===== src/rtl/pito_mvu_bridge_pkg.sv =====
// Shared types and constants for the pito -> MVU command bridge.
// Holds the packed MVU command layout, CSR offsets, FSM states and
// STATUS bit positions used by the bridge and its command FIFO.
package pito_mvu_bridge_pkg;

  // Packed command word sent to the MVU: wbase sits in the LSBs.
  typedef struct packed {
    logic [31:0] len;
    logic [31:0] obase;
    logic [31:0] ibase;
    logic [31:0] wbase;
  } mvu_cmd_t;

  // CSR offsets relative to CSR_BASE.
  localparam logic [11:0] OFF_WBASE   = 12'd0;
  localparam logic [11:0] OFF_IBASE   = 12'd1;
  localparam logic [11:0] OFF_OBASE   = 12'd2;
  localparam logic [11:0] OFF_LEN     = 12'd3;
  localparam logic [11:0] OFF_KICK    = 12'd4;
  localparam logic [11:0] OFF_IRQ_ACK = 12'd5;
  localparam logic [11:0] OFF_STATUS  = 12'd6;

  // Bridge job-lifecycle states.
  typedef enum logic [1:0] {
    IDLE,
    ISSUE,
    WAIT_DONE,
    IRQ
  } state_t;

  // STATUS register bit positions.
  localparam int STAT_BUSY    = 0;
  localparam int STAT_IRQ     = 1;
  localparam int STAT_CNT_LSB = 2;
  localparam int STAT_CNT_MSB = 4;
  localparam int STAT_OVF     = 5;
  localparam int STAT_TMO     = 6;

endpackage


===== src/rtl/mvu_cmd_fifo.sv =====
// Synchronous FIFO holding queued MVU jobs.
// A push is accepted when not full, or when a pop happens in the same
// cycle; pointers wrap naturally because DEPTH is a power of two.
module mvu_cmd_fifo
  import pito_mvu_bridge_pkg::*;
#(
  parameter int WIDTH = 128,
  parameter int DEPTH = 4
) (
  input  logic                     clk,
  input  logic                     rst_n,
  input  logic                     push,
  input  logic [WIDTH-1:0]         wdata,
  input  logic                     pop,
  output logic [WIDTH-1:0]         rdata,
  output logic                     full,
  output logic                     empty,
  output logic [$clog2(DEPTH):0]   count
);

  localparam int AW = $clog2(DEPTH);
  localparam int CW = AW + 1;

  logic [WIDTH-1:0] mem [DEPTH];
  logic [AW-1:0]    wr_ptr;
  logic [AW-1:0]    rd_ptr;
  logic             do_push;
  logic             do_pop;

  assign empty   = (count == '0);
  assign full    = (count == CW'(DEPTH));
  assign do_pop  = pop && !empty;
  assign do_push = push && (!full || do_pop);
  assign rdata   = mem[rd_ptr];

  // Pointer and occupancy bookkeeping.
  always_ff @(posedge clk or negedge rst_n) begin
    if (!rst_n) begin
      wr_ptr <= '0;
      rd_ptr <= '0;
      count  <= '0;
    end else begin
      if (do_push) wr_ptr <= wr_ptr + AW'(1);
      if (do_pop)  rd_ptr <= rd_ptr + AW'(1);
      case ({do_push, do_pop})
        2'b10:   count <= count + CW'(1);
        2'b01:   count <= count - CW'(1);
        default: count <= count;
      endcase
    end
  end

  // Storage array; contents need no reset since count gates visibility.
  always_ff @(posedge clk) begin
    if (do_push) mem[wr_ptr] <= wdata;
  end

endmodule


===== src/rtl/pito_mvu_cmd_bridge.sv =====
// CSR-programmed command bridge between pito and one MVU command port.
// Firmware stages job fields, KICKs them into a FIFO, and the bridge
// issues each job, waits for completion and holds an irq until acked.
// Optional watchdog: define PITO_MVU_BRIDGE_TIMEOUT_EN to bound WAIT_DONE.
module pito_mvu_cmd_bridge
  import pito_mvu_bridge_pkg::*;
#(
  parameter logic [11:0] CSR_BASE       = 12'hF20,
  parameter int          FIFO_DEPTH     = 4,
  parameter int          TIMEOUT_CYCLES = 65535
) (
  input  logic         clk,
  input  logic         rst_n,
  input  logic         csr_we,
  input  logic [11:0]  csr_waddr,
  input  logic [31:0]  csr_wdata,
  input  logic         csr_re,
  input  logic [11:0]  csr_raddr,
  output logic [31:0]  csr_rdata,
  output logic         mvu_cmd_valid,
  input  logic         mvu_cmd_ready,
  output logic [127:0] mvu_cmd,
  input  logic         mvu_done,
  output logic         mvu_irq
);

  localparam int CNTW = $clog2(FIFO_DEPTH) + 1;

  mvu_cmd_t        staging_q;
  mvu_cmd_t        cmd_q;
  mvu_cmd_t        fifo_rdata;
  state_t          state_q;
  state_t          state_d;
  logic            overflow_q;
  logic            timeout_q;
  logic            timeout_evt;
  logic            fifo_full;
  logic            fifo_empty;
  logic [CNTW-1:0] fifo_count;
  logic [2:0]      count3;
  logic            pop;
  logic            kick;
  logic            ack;
  logic            we_status;
  logic            overflow_evt;
  logic [31:0]     status_word;
  logic [31:0]     rd_val;

  assign kick         = csr_we && (csr_waddr == CSR_BASE + OFF_KICK);
  assign ack          = csr_we && (csr_waddr == CSR_BASE + OFF_IRQ_ACK) && csr_wdata[0];
  assign we_status    = csr_we && (csr_waddr == CSR_BASE + OFF_STATUS);
  assign pop          = (state_q == IDLE) && !fifo_empty;
  assign overflow_evt = kick && fifo_full && !pop;

  mvu_cmd_fifo #(
    .WIDTH (128),
    .DEPTH (FIFO_DEPTH)
  ) u_fifo (
    .clk   (clk),
    .rst_n (rst_n),
    .push  (kick),
    .wdata (staging_q),
    .pop   (pop),
    .rdata (fifo_rdata),
    .full  (fifo_full),
    .empty (fifo_empty),
    .count (fifo_count)
  );

`ifdef PITO_MVU_BRIDGE_TIMEOUT_EN
  logic [31:0] wd_cnt_q;

  // Watchdog counts cycles spent in WAIT_DONE, restarting on each entry.
  always_ff @(posedge clk or negedge rst_n) begin
    if (!rst_n) begin
      wd_cnt_q <= '0;
    end else if (state_q == ISSUE && state_d == WAIT_DONE) begin
      wd_cnt_q <= '0;
    end else if (state_q == WAIT_DONE) begin
      wd_cnt_q <= wd_cnt_q + 32'd1;
    end
  end
`else
  logic unused_timeout_cycles;
  assign unused_timeout_cycles = ^TIMEOUT_CYCLES;
`endif

  // Next-state logic for the job lifecycle.
  always_comb begin
    state_d     = state_q;
    timeout_evt = 1'b0;
    unique case (state_q)
      IDLE:      if (!fifo_empty) state_d = ISSUE;
      ISSUE:     if (mvu_cmd_ready) state_d = WAIT_DONE;
      WAIT_DONE: begin
        if (mvu_done) begin
          state_d = IRQ;
        end
`ifdef PITO_MVU_BRIDGE_TIMEOUT_EN
        else if (wd_cnt_q >= 32'(TIMEOUT_CYCLES - 1)) begin
          state_d     = IRQ;
          timeout_evt = 1'b1;
        end
`endif
      end
      IRQ:       if (ack) state_d = IDLE;
      default:   state_d = IDLE;
    endcase
  end

  // State register and the command latched on each FIFO pop.
  always_ff @(posedge clk or negedge rst_n) begin
    if (!rst_n) begin
      state_q <= IDLE;
      cmd_q   <= '0;
    end else begin
      state_q <= state_d;
      if (pop) cmd_q <= fifo_rdata;
    end
  end

  // Staging registers written by firmware before a KICK.
  always_ff @(posedge clk or negedge rst_n) begin
    if (!rst_n) begin
      staging_q <= '0;
    end else if (csr_we) begin
      if (csr_waddr == CSR_BASE + OFF_WBASE) staging_q.wbase <= csr_wdata;
      if (csr_waddr == CSR_BASE + OFF_IBASE) staging_q.ibase <= csr_wdata;
      if (csr_waddr == CSR_BASE + OFF_OBASE) staging_q.obase <= csr_wdata;
      if (csr_waddr == CSR_BASE + OFF_LEN)   staging_q.len   <= csr_wdata;
    end
  end

  // Sticky error flags; a new event in the clearing cycle still wins.
  always_ff @(posedge clk or negedge rst_n) begin
    if (!rst_n) begin
      overflow_q <= 1'b0;
      timeout_q  <= 1'b0;
    end else begin
      if (we_status)    overflow_q <= 1'b0;
      if (we_status)    timeout_q  <= 1'b0;
      if (overflow_evt) overflow_q <= 1'b1;
      if (timeout_evt)  timeout_q  <= 1'b1;
    end
  end

  assign count3      = 3'(fifo_count);
  assign status_word = {25'd0, timeout_q, overflow_q, count3,
                        (state_q == IRQ), (state_q != IDLE)};

  // Read-address decode; unmapped addresses read as zero.
  always_comb begin
    rd_val = '0;
    if (csr_raddr == CSR_BASE + OFF_WBASE)       rd_val = staging_q.wbase;
    else if (csr_raddr == CSR_BASE + OFF_IBASE)  rd_val = staging_q.ibase;
    else if (csr_raddr == CSR_BASE + OFF_OBASE)  rd_val = staging_q.obase;
    else if (csr_raddr == CSR_BASE + OFF_LEN)    rd_val = staging_q.len;
    else if (csr_raddr == CSR_BASE + OFF_STATUS) rd_val = status_word;
  end

  // Registered read data, held between reads.
  always_ff @(posedge clk or negedge rst_n) begin
    if (!rst_n) begin
      csr_rdata <= '0;
    end else if (csr_re) begin
      csr_rdata <= rd_val;
    end
  end

  assign mvu_cmd_valid = (state_q == ISSUE);
  assign mvu_cmd       = cmd_q;
  assign mvu_irq       = (state_q == IRQ);

endmodule


===== config.mk =====
export PLATFORM = ihp-sg13g2
export DESIGN_NAME = pito_mvu_cmd_bridge
export DESIGN_NICKNAME = d
export VERILOG_FILES = /design/src/rtl/pito_mvu_bridge_pkg.sv /design/src/rtl/mvu_cmd_fifo.sv /design/src/rtl/pito_mvu_cmd_bridge.sv
export SDC_FILE = /design/constraint.sdc
export NUM_CORES = 1
export LEC_CHECK = 0
export BUFFER_PORTS_ARGS = -buffer_cell sg13g2_buf_2
export CAP_MARGIN = 20
export CORE_MARGIN = 20
export CORE_UTILIZATION = 40
export CTS_BUF_LIST = sg13g2_buf_4
export CTS_CLUSTER_SIZE = 7
export DETAILED_ROUTE_END_ITERATION = 8
export MAX_ROUTING_LAYER = Metal4
export SLEW_MARGIN = 40
export SYNTH_ARGS = -nofsm -noshare
export SYNTH_HDL_FRONTEND = slang
export SYNTH_SLANG_ARGS = --single-unit

===== constraint.sdc =====
create_clock -name clk -period 4.7 [get_ports clk]
set_input_delay 1.41 -clock clk [delete_from_list [all_inputs] [get_ports clk]]
set_output_delay 1.41 -clock clk [all_outputs]
set_load 0.02 [all_outputs]

### Word-level counts from Yosys, hierarchy flattened

Memories as Yosys holds them, arrays and structs flattened. A register that Yosys moved wholly into a read port is not among the register bits.
Cells that the tools add are included.

* bits in registers: 170
* RAM bits: 512
* bits of input ports: 62
* output and inout port bits: 162
* memories: 1

Memory list
* u_fifo.mem: words 4, bits a word 128, rd ports 1, clocked after Yosys merged registers in 1, write ports 1, line mvu_cmd_fifo.sv:24 `logic [WIDTH-1:0] mem [DEPTH];`

* add/sub/neg operators: 4
* eq/ne operators: 22
* muxes and demuxes: 15
* reduce and logical (&&, ||, !) cells: 24

Operators by type and width (count)
* equality test 12 bit, second input constant: 12
* two-way mux 32 bit: 4
* logical AND 1 bit: 9
* two-way mux 2 bit: 4
* case mux 2 bit (4 select lines): 1
* AND reduction 2 bit: 4
* equality test 2 bit, second input constant: 3
* two-way mux 6 bit: 1
* case mux 3 bit (2 select lines): 1
* nonzero test 2 bit: 3
* adder 2 x 1 -> 2 bit, second input constant: 2
* equality test 2 x 1 -> 1 bit, second input constant: 2
* zero test 1 bit: 4
* two-way mux 1 bit: 4
* inequality test 2 x 1 -> 1 bit, second input constant: 2
* inequality test 2 bit, second input constant: 2
* AND reduction 4 bit: 1
* adder 3 x 1 -> 3 bit, second input constant: 1
* equality test 3 bit, second input constant: 1
* zero test 3 bit: 1
* subtractor 3 x 1 -> 3 bit, second input constant: 1
* zero test 2 bit: 1
* logical OR 1 bit: 1

### Longest topological paths before layout

Gate-level depths: netlist of the first run.

* depth in word-level cells: 8
* depth in mapped cells: 10
* gate-level depth less buffers: 5

### Hierarchy

From an unflattened synthesis of the first run, not the netlist that was laid out.

* cell total of the unflattened synthesis: 2100
* area total of the unflattened synthesis: 64679.5 µm²

By module, submodules not included
* mvu_cmd_fifo: times used 1, cells an instance 1296, area an instance 42560.3 µm², sequential area each 25425.2 µm²
* pito_mvu_cmd_bridge: times used 1, cells an instance 804, area an instance 22119.1 µm², sequential area each 14255.7 µm²

### Least setup slack after synthesis of the first run

OpenSTA, ideal clock, no wires.

* path kind: input to register
* from: input port csr_waddr[1]
* to: memory u_fifo.mem[1][100]
* setup time: 122 ps
* data arrival time: 2478 ps
* data required time: 4578 ps
* slack: 2100 ps
* stages on the path: 9
* cell sequence: buf_1 > or4_1 > buf_4 > or4_1 > nor2_2 > buf_8 > buf_16 > buf_16 > mux2_1

* word-level cells in the longest chain between the ends: 5

RTL lines
* start, declared: line pito_mvu_cmd_bridge.sv:15 `input logic [11:0] csr_waddr,`
* equality test 12 bit: line pito_mvu_cmd_bridge.sv:49 `assign kick = csr_we && (csr_waddr == CSR_BASE + OFF_KICK);`
* logical AND 1 bit: line pito_mvu_cmd_bridge.sv:49
* logical AND 1 bit: line mvu_cmd_fifo.sv:33 `assign do_push = push && (!full || do_pop);`
* two-way mux 1 bit: line mvu_cmd_fifo.sv:55 `if (do_push) mem[wr_ptr] <= wdata;`
* two-way mux 1 bit (not written as such): line mvu_cmd_fifo.sv:55
* end, declared: line mvu_cmd_fifo.sv:24

No other way between the ends.

### Worst setup path in the final report of the first run

* from: input port csr_waddr[10]
* to: memory u_fifo.mem[2][68]

Same word-level chain as after synthesis.

==> reports/metrics.csv, run 1 <==
stage;metric;value;unit
sta;hold_viol;0;
worst_setup_path;required;5190;ps
synth;netlist.area_leader.share;61.3;%
sta;fin_skew;34.2;ps
synth;ys_seq_area_share;61.3;%
die;nWellTaps;0;
power_and_ir_drop;p_leak;5850;nW
grt;track_usage;11.4;%
synth;yosysWarnings;1;
run;cap_viol_max_count;0;
clocking;hold_buffers;0;
clocking;clk_latency;630;ps
route;postRouteAntennaNets;0;
worst_setup_path;path_class;input port to flip-flop;
die;die-area;0.196;mm^2
worst_setup_path;r2r-start;state_q[0];
min_path;hold_start;csr_rdata[24];
sta;period_needed;3190;ps
clocking;cts.sinks;810;
die;core_area;0.159;mm^2
sta;rsz0062_at_grt;false;
route;dr.pass1.iters;4;
sta;max_freq;0.314;GHz
clocking;clock_tree.root_cell;buf_4;
clocking;h-tree-depth;5;
placed_design;place_ws;840;ps
sta;worst_slack;1510;ps
clocking;cts_resized;0;
synth;synth_top_cell_by_area;dfrbpq_1;
placed_design;port_buffers;223;
route;vias_per_cell;6.13;
sta;finalSetupViolCount;0;
status;violations;max-fanout violations;
final_layout;multiInputGateArea;0.0215;mm^2
final_layout;fin_nets;3161;
synth;synth_most_common_cell;dfrbpq_1;
synth;syn_area;0.0648;mm^2
die;die_w;442;um
placed_design;finalWeightedCongestion;0.664;
power_and_ir_drop;vdd_drop_max;2.33;mV
sta;drv_fanout;1;
power_and_ir_drop;power;12.8;mW
min_path;min_to;csr_rdata[24];
synth;synth_area_leaders;dfrbpq_1 61%, mux2_1 22%, mux4_1 9.1%;
final_layout;synthToLayoutAreaGrowth;11.6;%
status;outcome;finished with violations;
route;wirelength;126000;um
sta;relSlewSlack;67.1;%
final_layout;n_fill_cell;8788;
worst_setup_path;worstPathArrival;3670;ps
clocking;clockBufferDepth;4;
clocking;clkTransAtPathRegs;50;ps
route;drtIter0Drc;733;
synth;syn_inst;2205;
grt;grt_overflow_total;0;
synth;ys_ff_latch;810;
sta;fin_crit_sh;67.8;%
sta;final_max_slew_viol_count;0;
worst_setup_path;start_kind;input port;
worst_setup_path;rrSetupSlack;2390;ps
final_layout;seqCellArea;0.0397;mm^2
worst_setup_path;worst_r2r_path_depth;7;
power_and_ir_drop;p_per_area;177;mW/mm^2
synth;synth-main-ff-cell;dfrbpq_1;
die;rows;105;
grt;grt_pass1_wl;185000;um
worst_setup_path;crit_path_end_kind;flip-flop;
clocking;cts_tree;built;
synth;avgSynthCellArea;29.4;um^2
sta;tightest_slew;826;ps
route;remaining_drc_errors;0;
grt;grt_max_degree;17;
route;wl_per_cell;39.8;um
min_path;min_path_type;flip-flop to flip-flop;
min_path;min_path_cells;2;
clocking;cts_buffers;189;
synth;synth_commonest_cells;810 x dfrbpq_1, 780 x mux2_1, 173 x buf_1;
die;fp.dieH;442;um
sta;fin_setup_tns;0;ps
grt;antenna_found_initial;6;
grt;first_global_vias;22300;
synth;post_synth_num_cell_types;32;
final_layout;drive_above_1_share;14.6;%
placed_design;hpwlAfterDp;97200;um
clocking;cts_setup_buffers;0;
route;via_count;19500;
worst_setup_path;r2r-end;mvu_cmd[120];
worst_setup_path;crit_fanout;8;
die;initial_core_util;40.6;%
die;pin_count;224;
==> power by group <==
| group | switching, mW | internal, mW | total (mW) |
|---|---|---|---|
| registers | 0.00629 | 9.29 | 9.30 |
| logic | 0.124 | 0.0549 | 0.179 |
| clock network | 1.71 | 1.62 | 3.33 |
==> worst max-delay path: stages <==
cell and delay, ps:
buf_2 50, nor2b_1 130, nand3_1 390, or2_1 250
nor4_2 600, buf_1 320, buf_1 280, mux2_1 220
==> per-stage QoR <==
stage / instance area (um^2) / util [%] / hold slack (ps) / instances
6_report: 72300 / 45.3 / 297 / 3177
3_5_place_dp: 68900 / 43.2 / 282 / 2908
5_1_grt: 72300 / 45.3 / 311 / 3177
3_3_place_gp: 68900 / 43.2 / 278 / 2908
4_1_cts: 72200 / 45.3 / 298 / 3174
2_1_floorplan: 68500 / - / 262 / 2716
==> layout make-up <==
| cell class | count | share of cell area, % |
|---|---|---|
| Sequential cell | 810 | 54.9 |
| Inverter | 33 | 0.249 |
| Tie cell | 512 | 5.14 |
| Multi-Input combinational cell | 1081 | 29.7 |
| Antenna cell | 3 | 0.0226 |
| Clock buffer | 201 | 4.04 |
| Clock inverter | 65 | 0.535 |
| Timing Repair Buffer | 472 | 5.36 |
==> layout by cell type, fill, tap and decap left out, types with 7 or more instances in the layout <==
cell type,n
a21oi_1,7
mux2_1,780
inv_2,15
o21ai_1,34
nand2b_1,34
a21o_1,8
buf_4,203
nor2_1,9
buf_2,237
dfrbpq_1,810
buf_1,233
tiehi,512
inv_1,82
nor3_1,8
mux4_1,154
==> registers in the layout, indices dropped and copies added, names as in the netlist <==
| signal | count |
|---|---|
| u_fifo.wr_ptr | 2 |
| state_q | 2 |
| u_fifo.rd_ptr | 2 |
| overflow_q | 1 |
| u_fifo.count | 3 |
| csr_rdata | 32 |
| u_fifo.mem | 512 |
| staging_q | 128 |
| mvu_cmd | 128 |
==> cell families after synthesis <==
group                  share of synthesized area (%)
multiplexers                                    30.9
other                                         0.0112
AO/OA/AOI/OAI                                  0.832
AND/OR/NAND/NOR                                 1.33
XOR/XNOR                                       0.112
buffers and inverters                           5.53
flip-flops                                      61.3
==> per-layer routing <==
layer	track usage (%)	routed length (um)
Metal2	20.3	69500
Metal3	13.4	56200
Metal4	0.0149	698
Metal5	-	0
==> how the worst max path moves through the flow <==
stage / start / endpoint / slack [ps] / cells past startpoint
3_5_place_dp: csr_waddr[10] / u_fifo.mem[2][68] / 840 / 8
6_report: csr_waddr[10] / u_fifo.mem[2][68] / 1510 / 8
2_1_floorplan: csr_waddr[1] / u_fifo.mem[1][100] / 2100 / 9
3_3_place_gp: csr_waddr[11] / u_fifo.mem[2][102] / 910 / 7
5_1_grt: csr_waddr[10] / u_fifo.mem[2][68] / 1410 / 8
4_1_cts: csr_waddr[10] / u_fifo.mem[2][68] / 1500 / 8
Note: power is estimated with default switching activity, not from simulation.
==> run 2, diff against run 1 <==
==> constraint.sdc (replaced) <==
create_clock -name clk -period 3.1 [get_ports clk]
set_input_delay 0.93 -clock clk [delete_from_list [all_inputs] [get_ports clk]]
set_output_delay 0.93 -clock clk [all_outputs]
set_load 0.02 [all_outputs]
==> run 2 against run 1 <==
Compared with the run above: the run still ends with max-fanout violations unresolved; global-route usage barely moved; die area is the same; cell count up 1.2%; critical endpoint is now u_fifo.mem[1][13]; largest cell class unchanged.
==> reports/metrics.csv, run 2 (synthesized netlist as in run 1, its figures left out) <==
stage;metric;value;unit
grt;track_usage;11.4;%
final_layout;n_fill_cell;8742;
status;violations;max-fanout violations;
clocking;cts_resized;0;
worst_setup_path;r2r-start;state_q[0];
run;cap_viol_max_count;0;
sta;hold_ws;299;ps
route;drtIter0Drc;697;
worst_setup_path;crit_fanout;8;
sta;max_freq;0.446;GHz
power_and_ir_drop;p_sw;2.85;mW
die;pin_count;224;
worst_setup_path;required;3590;ps
sta;fin_skew;40.8;ps
final_layout;drive_above_1_share;16.3;%
clocking;cts_setup_buffers;0;
worst_setup_path;max_stage_delay;360;ps
sta;fin_setup_tns;0;ps
route;dr.pass1.iters;4;
final_layout;seqCellArea;0.0397;mm^2
grt;grt_pass1_wl;185000;um
route;wl_per_cell;39.5;um
clocking;clock_tree.root_cell;buf_4;
sta;hold_viol;0;
power_and_ir_drop;p_per_area;268;mW/mm^2
die;fp.dieH;442;um
final_layout;largest_register_ffs;512;
worst_setup_path;worstPathArrival;2730;ps
final_layout;final_cell_mix;810 x dfrbpq_1, 780 x mux2_1, 512 x tiehi;
grt;grt_overflow_total;0;
die;initial_core_util;40.6;%
placed_design;place_ws;301;ps
sta;tightest_slew;687;ps
grt;first_global_vias;22300;
final_layout;final_common_cell;dfrbpq_1;
route;dr_wl_metal4;871;um
sta;period_needed;2240;ps
worst_setup_path;crit_path_end_kind;flip-flop;
power_and_ir_drop;vdd_drop_max;4.35;mV
power_and_ir_drop;swShare;14.6;%
worst_setup_path;critPathTopFamily;simple AND/OR/NAND/NOR gates;
final_layout;final_util;45.7;%
power_and_ir_drop;power;19.5;mW
sta;final_max_slew_viol_count;0;
power_and_ir_drop;comb_power_share;1.4;%
die;die_w;442;um
route;routedLengthmetal2;69700;um
status;outcome;finished with violations;
route;vias_per_cell;6.07;
clocking;h-tree-depth;5;
sta;rsz0062_at_grt;false;
clocking;clockBufferDepth;4;
clocking;cts.sinks;810;
sta;drv_fanout;1;
worst_setup_path;crit_start;csr_waddr[11];
worst_setup_path;crit_path_frequent_cell;or4_1;
grt;antenna_found_initial;4;
placed_design;port_buffers;223;
route;remaining_drc_errors;0;
route;wirelength;127000;um
min_path;min_path_type;flip-flop to flip-flop;
worst_setup_path;path_class;input port to flip-flop;
sta;finalSetupViolCount;0;
clocking;cts_tree;built;
clocking;clk_latency;630;ps
grt;grt_max_degree;17;
power_and_ir_drop;share_seq_of_total_power;72.2;%
final_layout;fin_nets;3186;
clocking;clkTransAtPathRegs;50;ps
worst_setup_path;start_kind;input port;
die;die-area;0.196;mm^2
clocking;hold_buffers;0;
placed_design;hpwlAfterDp;96800;um
final_layout;multiInputGateArea;0.0215;mm^2
power_and_ir_drop;p_int;16.7;mW
route;postRouteAntennaNets;0;
power_and_ir_drop;p_leak;5830;nW
sta;fin_crit_sh;72.3;%
worst_setup_path;critical_path_buf_inv_count;3;
power_and_ir_drop;clkPwrFrac;26.4;%
placed_design;finalWeightedCongestion;0.665;
worst_setup_path;slowest_stage;or4_1;
sta;relSlewSlack;72.6;%
min_path;hold_start;csr_rdata[22];
route;wl_metal3;56500;um
die;core_area;0.159;mm^2
sta;worst_slack;860;ps
route;via_count;19500;
worst_setup_path;crit_chain;buf_2 > nand4_1 > or4_1 > or4_1 > nor2_2 > buf_8 > buf_1 > mux2_1;
clocking;cts_buffers;190;
die;nWellTaps;0;
final_layout;regMostFlops;u_fifo.mem;
die;rows;105;
final_layout;synthToLayoutAreaGrowth;12.5;%
run 2: cell count changes in the layout (fill, tap and decap cells not counted):
cell       before  now
buf_1         233  200
buf_4         203  213
buf_8           0   10
buf_2         237  276
inv_4           1    2
inv_1          82   91
antennanp       3    5
run 2: worst min-delay path, stage by stage, from the launching register on:
cell and delay, ps:
dfrbpq_1 180, nand2b_1 50, o21ai_1 40
run 2: worst paths after layout:
kind | endpoint | slack (ps) | cells past startpoint
max | u_fifo.mem[1][13] | 860 | 8
min | csr_rdata[22] | 300 | 2
max reg2reg | mvu_cmd[61] | 1050 | 6
min reg2reg | csr_rdata[22] | 300 | 2
max in group asynchronous | staging_q[109] | 1620 | 4
min in group asynchronous | u_fifo.rd_ptr[1] | 830 | 2
run 2: metrics by stage:
stage | cells | area (um^2)
floorplan | 2716 | 68500
detailed placement | 2932 | 69400
global placement | 2932 | 69400
global route | 3213 | 72800
finish | 3215 | 72800
CTS | 3210 | 72800
run 2: layout make-up:
class	instances	area share [%]
tie cells	512	5.10
clock buffers	203	4.05
diodes	5	0.0374
inverters	33	0.247
repair buffers	496	5.95
clock inverters	75	0.613
flip-flops and latches	810	54.5
multi-input cells	1081	29.5
run 2: layer usage:
layer	vias to the layer above	GRT usage (%)	share of wire [%]
Metal1	10200	-	-
Metal2	9236	20.4	55
Metal3	109	13.3	44
Metal4	0	0	0.69
Metal5	-	-	0
run 2: power groups by stage:
stage	clock, mW	sequential, mW	combinational (mW)
after floorplan	0	14.3	0.141
after global placement	0	14.3	0.259
after detailed placement	0	14.3	0.263
after CTS	5.15	14.1	0.264
after global routing	5.60	14.1	0.306
final	5.14	14.1	0.277
==> run 3, diff against run 2 <==
==> constraint.sdc (replaced) <==
create_clock -name clk -period 2 [get_ports clk]
set_input_delay 0.6 -clock clk [delete_from_list [all_inputs] [get_ports clk]]
set_output_delay 0.6 -clock clk [all_outputs]
set_load 0.02 [all_outputs]
==> run 3 against run 2 <==
Compared with the run above: the run still ends with max-fanout violations unresolved; clock power up 53%; final area grew 2.8%; cell count increased by 0.50%; total power increased by 55%; core utilization rose by 1.3 points; flip-flop and latch count unchanged; wire length is 0.51% lower; die area unchanged; register-to-register slack worse by 760 ps.
==> reports/metrics.csv, run 3 (synthesized netlist as in run 1, its figures left out) <==
stage;metric;value;unit
min_path;min_path_cells;2;
worst_setup_path;max_stage_delay;280;ps
clocking;cts_tree;built;
min_path;min_to;staging_q[3];
grt;grt_max_degree;17;
clocking;cts_resized;0;
placed_design;port_buffers;223;
route;routedLengthmetal2;70000;um
sta;drv_fanout;1;
clocking;clkTransAtPathRegs;50;ps
sta;hold_ws;191;ps
placed_design;hpwlAfterDp;97900;um
sta;period_needed;1880;ps
worst_setup_path;worstPathArrival;2360;ps
worst_setup_path;r2r-start;u_fifo.count[0];
route;via_count;19500;
worst_setup_path;path_class;input port to flip-flop;
min_path;hold_start;csr_wdata[3];
worst_setup_path;critical_path_buf_inv_count;7;
run;cap_viol_max_count;0;
final_layout;final_cell_mix;810 x dfrbpq_1, 780 x mux2_1, 512 x tiehi;
final_layout;drive_above_1_share;20.0;%
route;drtIter0Drc;727;
final_layout;largest_register_ffs;512;
sta;hold_viol;0;
final_layout;synthToLayoutAreaGrowth;15.6;%
die;die_w;442;um
grt;antenna_found_initial;4;
status;violations;max-fanout violations;
route;postRouteAntennaNets;0;
sta;fin_crit_sh;93.8;%
route;wirelength;126000;um
die;initial_core_util;40.6;%
worst_setup_path;slowest_stage;nand4_1;
route;dr_wl_metal4;875;um
final_layout;regMostFlops;u_fifo.mem;
clocking;hold_buffers;0;
sta;tightest_slew;362;ps
die;rows;105;
final_layout;final_common_cell;dfrbpq_1;
final_layout;stdcell_area;0.0748;mm^2
power_and_ir_drop;vdd_drop_max;5.59;mV
grt;grt_pass1_wl;184000;um
sta;rsz0062_at_grt;false;
placed_design;placed_area;0.0715;mm^2
die;pin_count;224;
grt;track_usage;11.4;%
sta;max_freq;0.533;GHz
worst_setup_path;rrSetupSlack;290;ps
worst_setup_path;worst_r2r_path_depth;9;
die;core_area;0.159;mm^2
die;fp.dieH;442;um
status;outcome;finished with violations;
route;remaining_drc_errors;0;
placed_design;place_ws;-482;ps
worst_setup_path;start_kind;input port;
sta;relSlewSlack;85.5;%
grt;first_global_vias;22200;
die;nWellTaps;0;
route;wl_per_cell;39.1;um
min_path;min_path_type;input port to flip-flop;
clocking;clockBufferDepth;4;
worst_setup_path;crit_path_end_kind;flip-flop;
sta;final_max_slew_viol_count;0;
clocking;cts_buffers;189;
clocking;clk_latency;630;ps
power_and_ir_drop;power;30.2;mW
clocking;clock_tree.root_cell;buf_4;
grt;grt_overflow_total;0;
route;dr.pass1.iters;4;
final_layout;final_util;46.9;%
route;wl_metal3;55600;um
clocking;cts_setup_buffers;0;
worst_setup_path;critPathTopFamily;buffers and inverters;
worst_setup_path;crit_fanout;8;
worst_setup_path;required;2480;ps
route;vias_per_cell;6.03;
sta;fin_skew;39.8;ps
sta;worst_slack;124;ps
placed_design;finalWeightedCongestion;0.664;
power_and_ir_drop;p_leak;5780;nW
sta;finalSetupViolCount;0;
clocking;cts.sinks;810;
worst_setup_path;r2r-end;u_fifo.mem[0][54];
worst_setup_path;crit_chain;buf_2 > nand4_1 > buf_4 > or4_1 > buf_4 > nor4_2 > buf_2 > buf_16 > buf_16 > buf_1 > mux2_1;
die;die-area;0.196;mm^2
final_layout;fin_nets;3221;
clocking;h-tree-depth;5;
power_and_ir_drop;p_per_area;403;mW/mm^2
## run 3: cell types whose count changed in the layout (fill, tap and decap cells not counted), sizes merged
cell       previous run  this run
antennanp             5         3
inv                 108        92
buf                 699       733
## run 3: cell type report
class | instances | area (um^2)
fillers | 8610 | 84600
flip-flops and latches | 810 | 39700
multi-input cells | 1081 | 21500
repair buffers | 532 | 6470
tie cells | 512 | 3720
clock buffers | 201 | 2920
clock inverters | 59 | 370
inverters | 33 | 180
diodes | 3 | 16.3
## run 3: per-layer routing
layer   part of all wire (%)  vias up  global-route usage, %
Metal2                    55     9122                   20.6
Metal5                     0        -                      -
Metal1                     -    10200                      -
Metal4                  0.69        0                0.00638
Metal3                    44      145                   13.1
## run 3: worst reg2reg max path: stages, from the launching register on
cell	delay (ps)
dfrbpq_1	250
nand2b_1	120
nor3_2	70
or2_1	160
nor4_2	160
buf_2	170
buf_16	110
buf_16	70
buf_1	240
mux2_1	220
## run 3: worst max path at each step
stage | depth (start not counted) | endpoint | slack [ps] | from
after floorplan | 9 | u_fifo.mem[1][100] | 210 | csr_waddr[1]
after global placement | 10 | u_fifo.mem[3][31] | -240 | csr_waddr[11]
after detailed placement | 11 | u_fifo.mem[0][84] | -480 | csr_waddr[11]
after CTS | 2 | mvu_cmd_valid | 60 | state_q[0]
after global routing | 2 | mvu_cmd_valid | 10 | state_q[0]
final | 11 | u_fifo.mem[0][54] | 120 | csr_waddr[11]
## run 3: where the power goes
group / total, mW / switching (mW) / internal, mW
clock network: 7.87 / 4.06 / 3.81
registers: 21.8 / 0.0151 / 21.8
logic: 0.437 / 0.293 / 0.144
total: 30.2 / 4.37 / 25.8
## run 3: metrics by stage
step	setup TNS [ps]	instances
detailed placement	-90500	2968
floorplan	0	2716
CTS	0	3228
finish	0	3231
global placement	-78820	2966
global route	0	3231
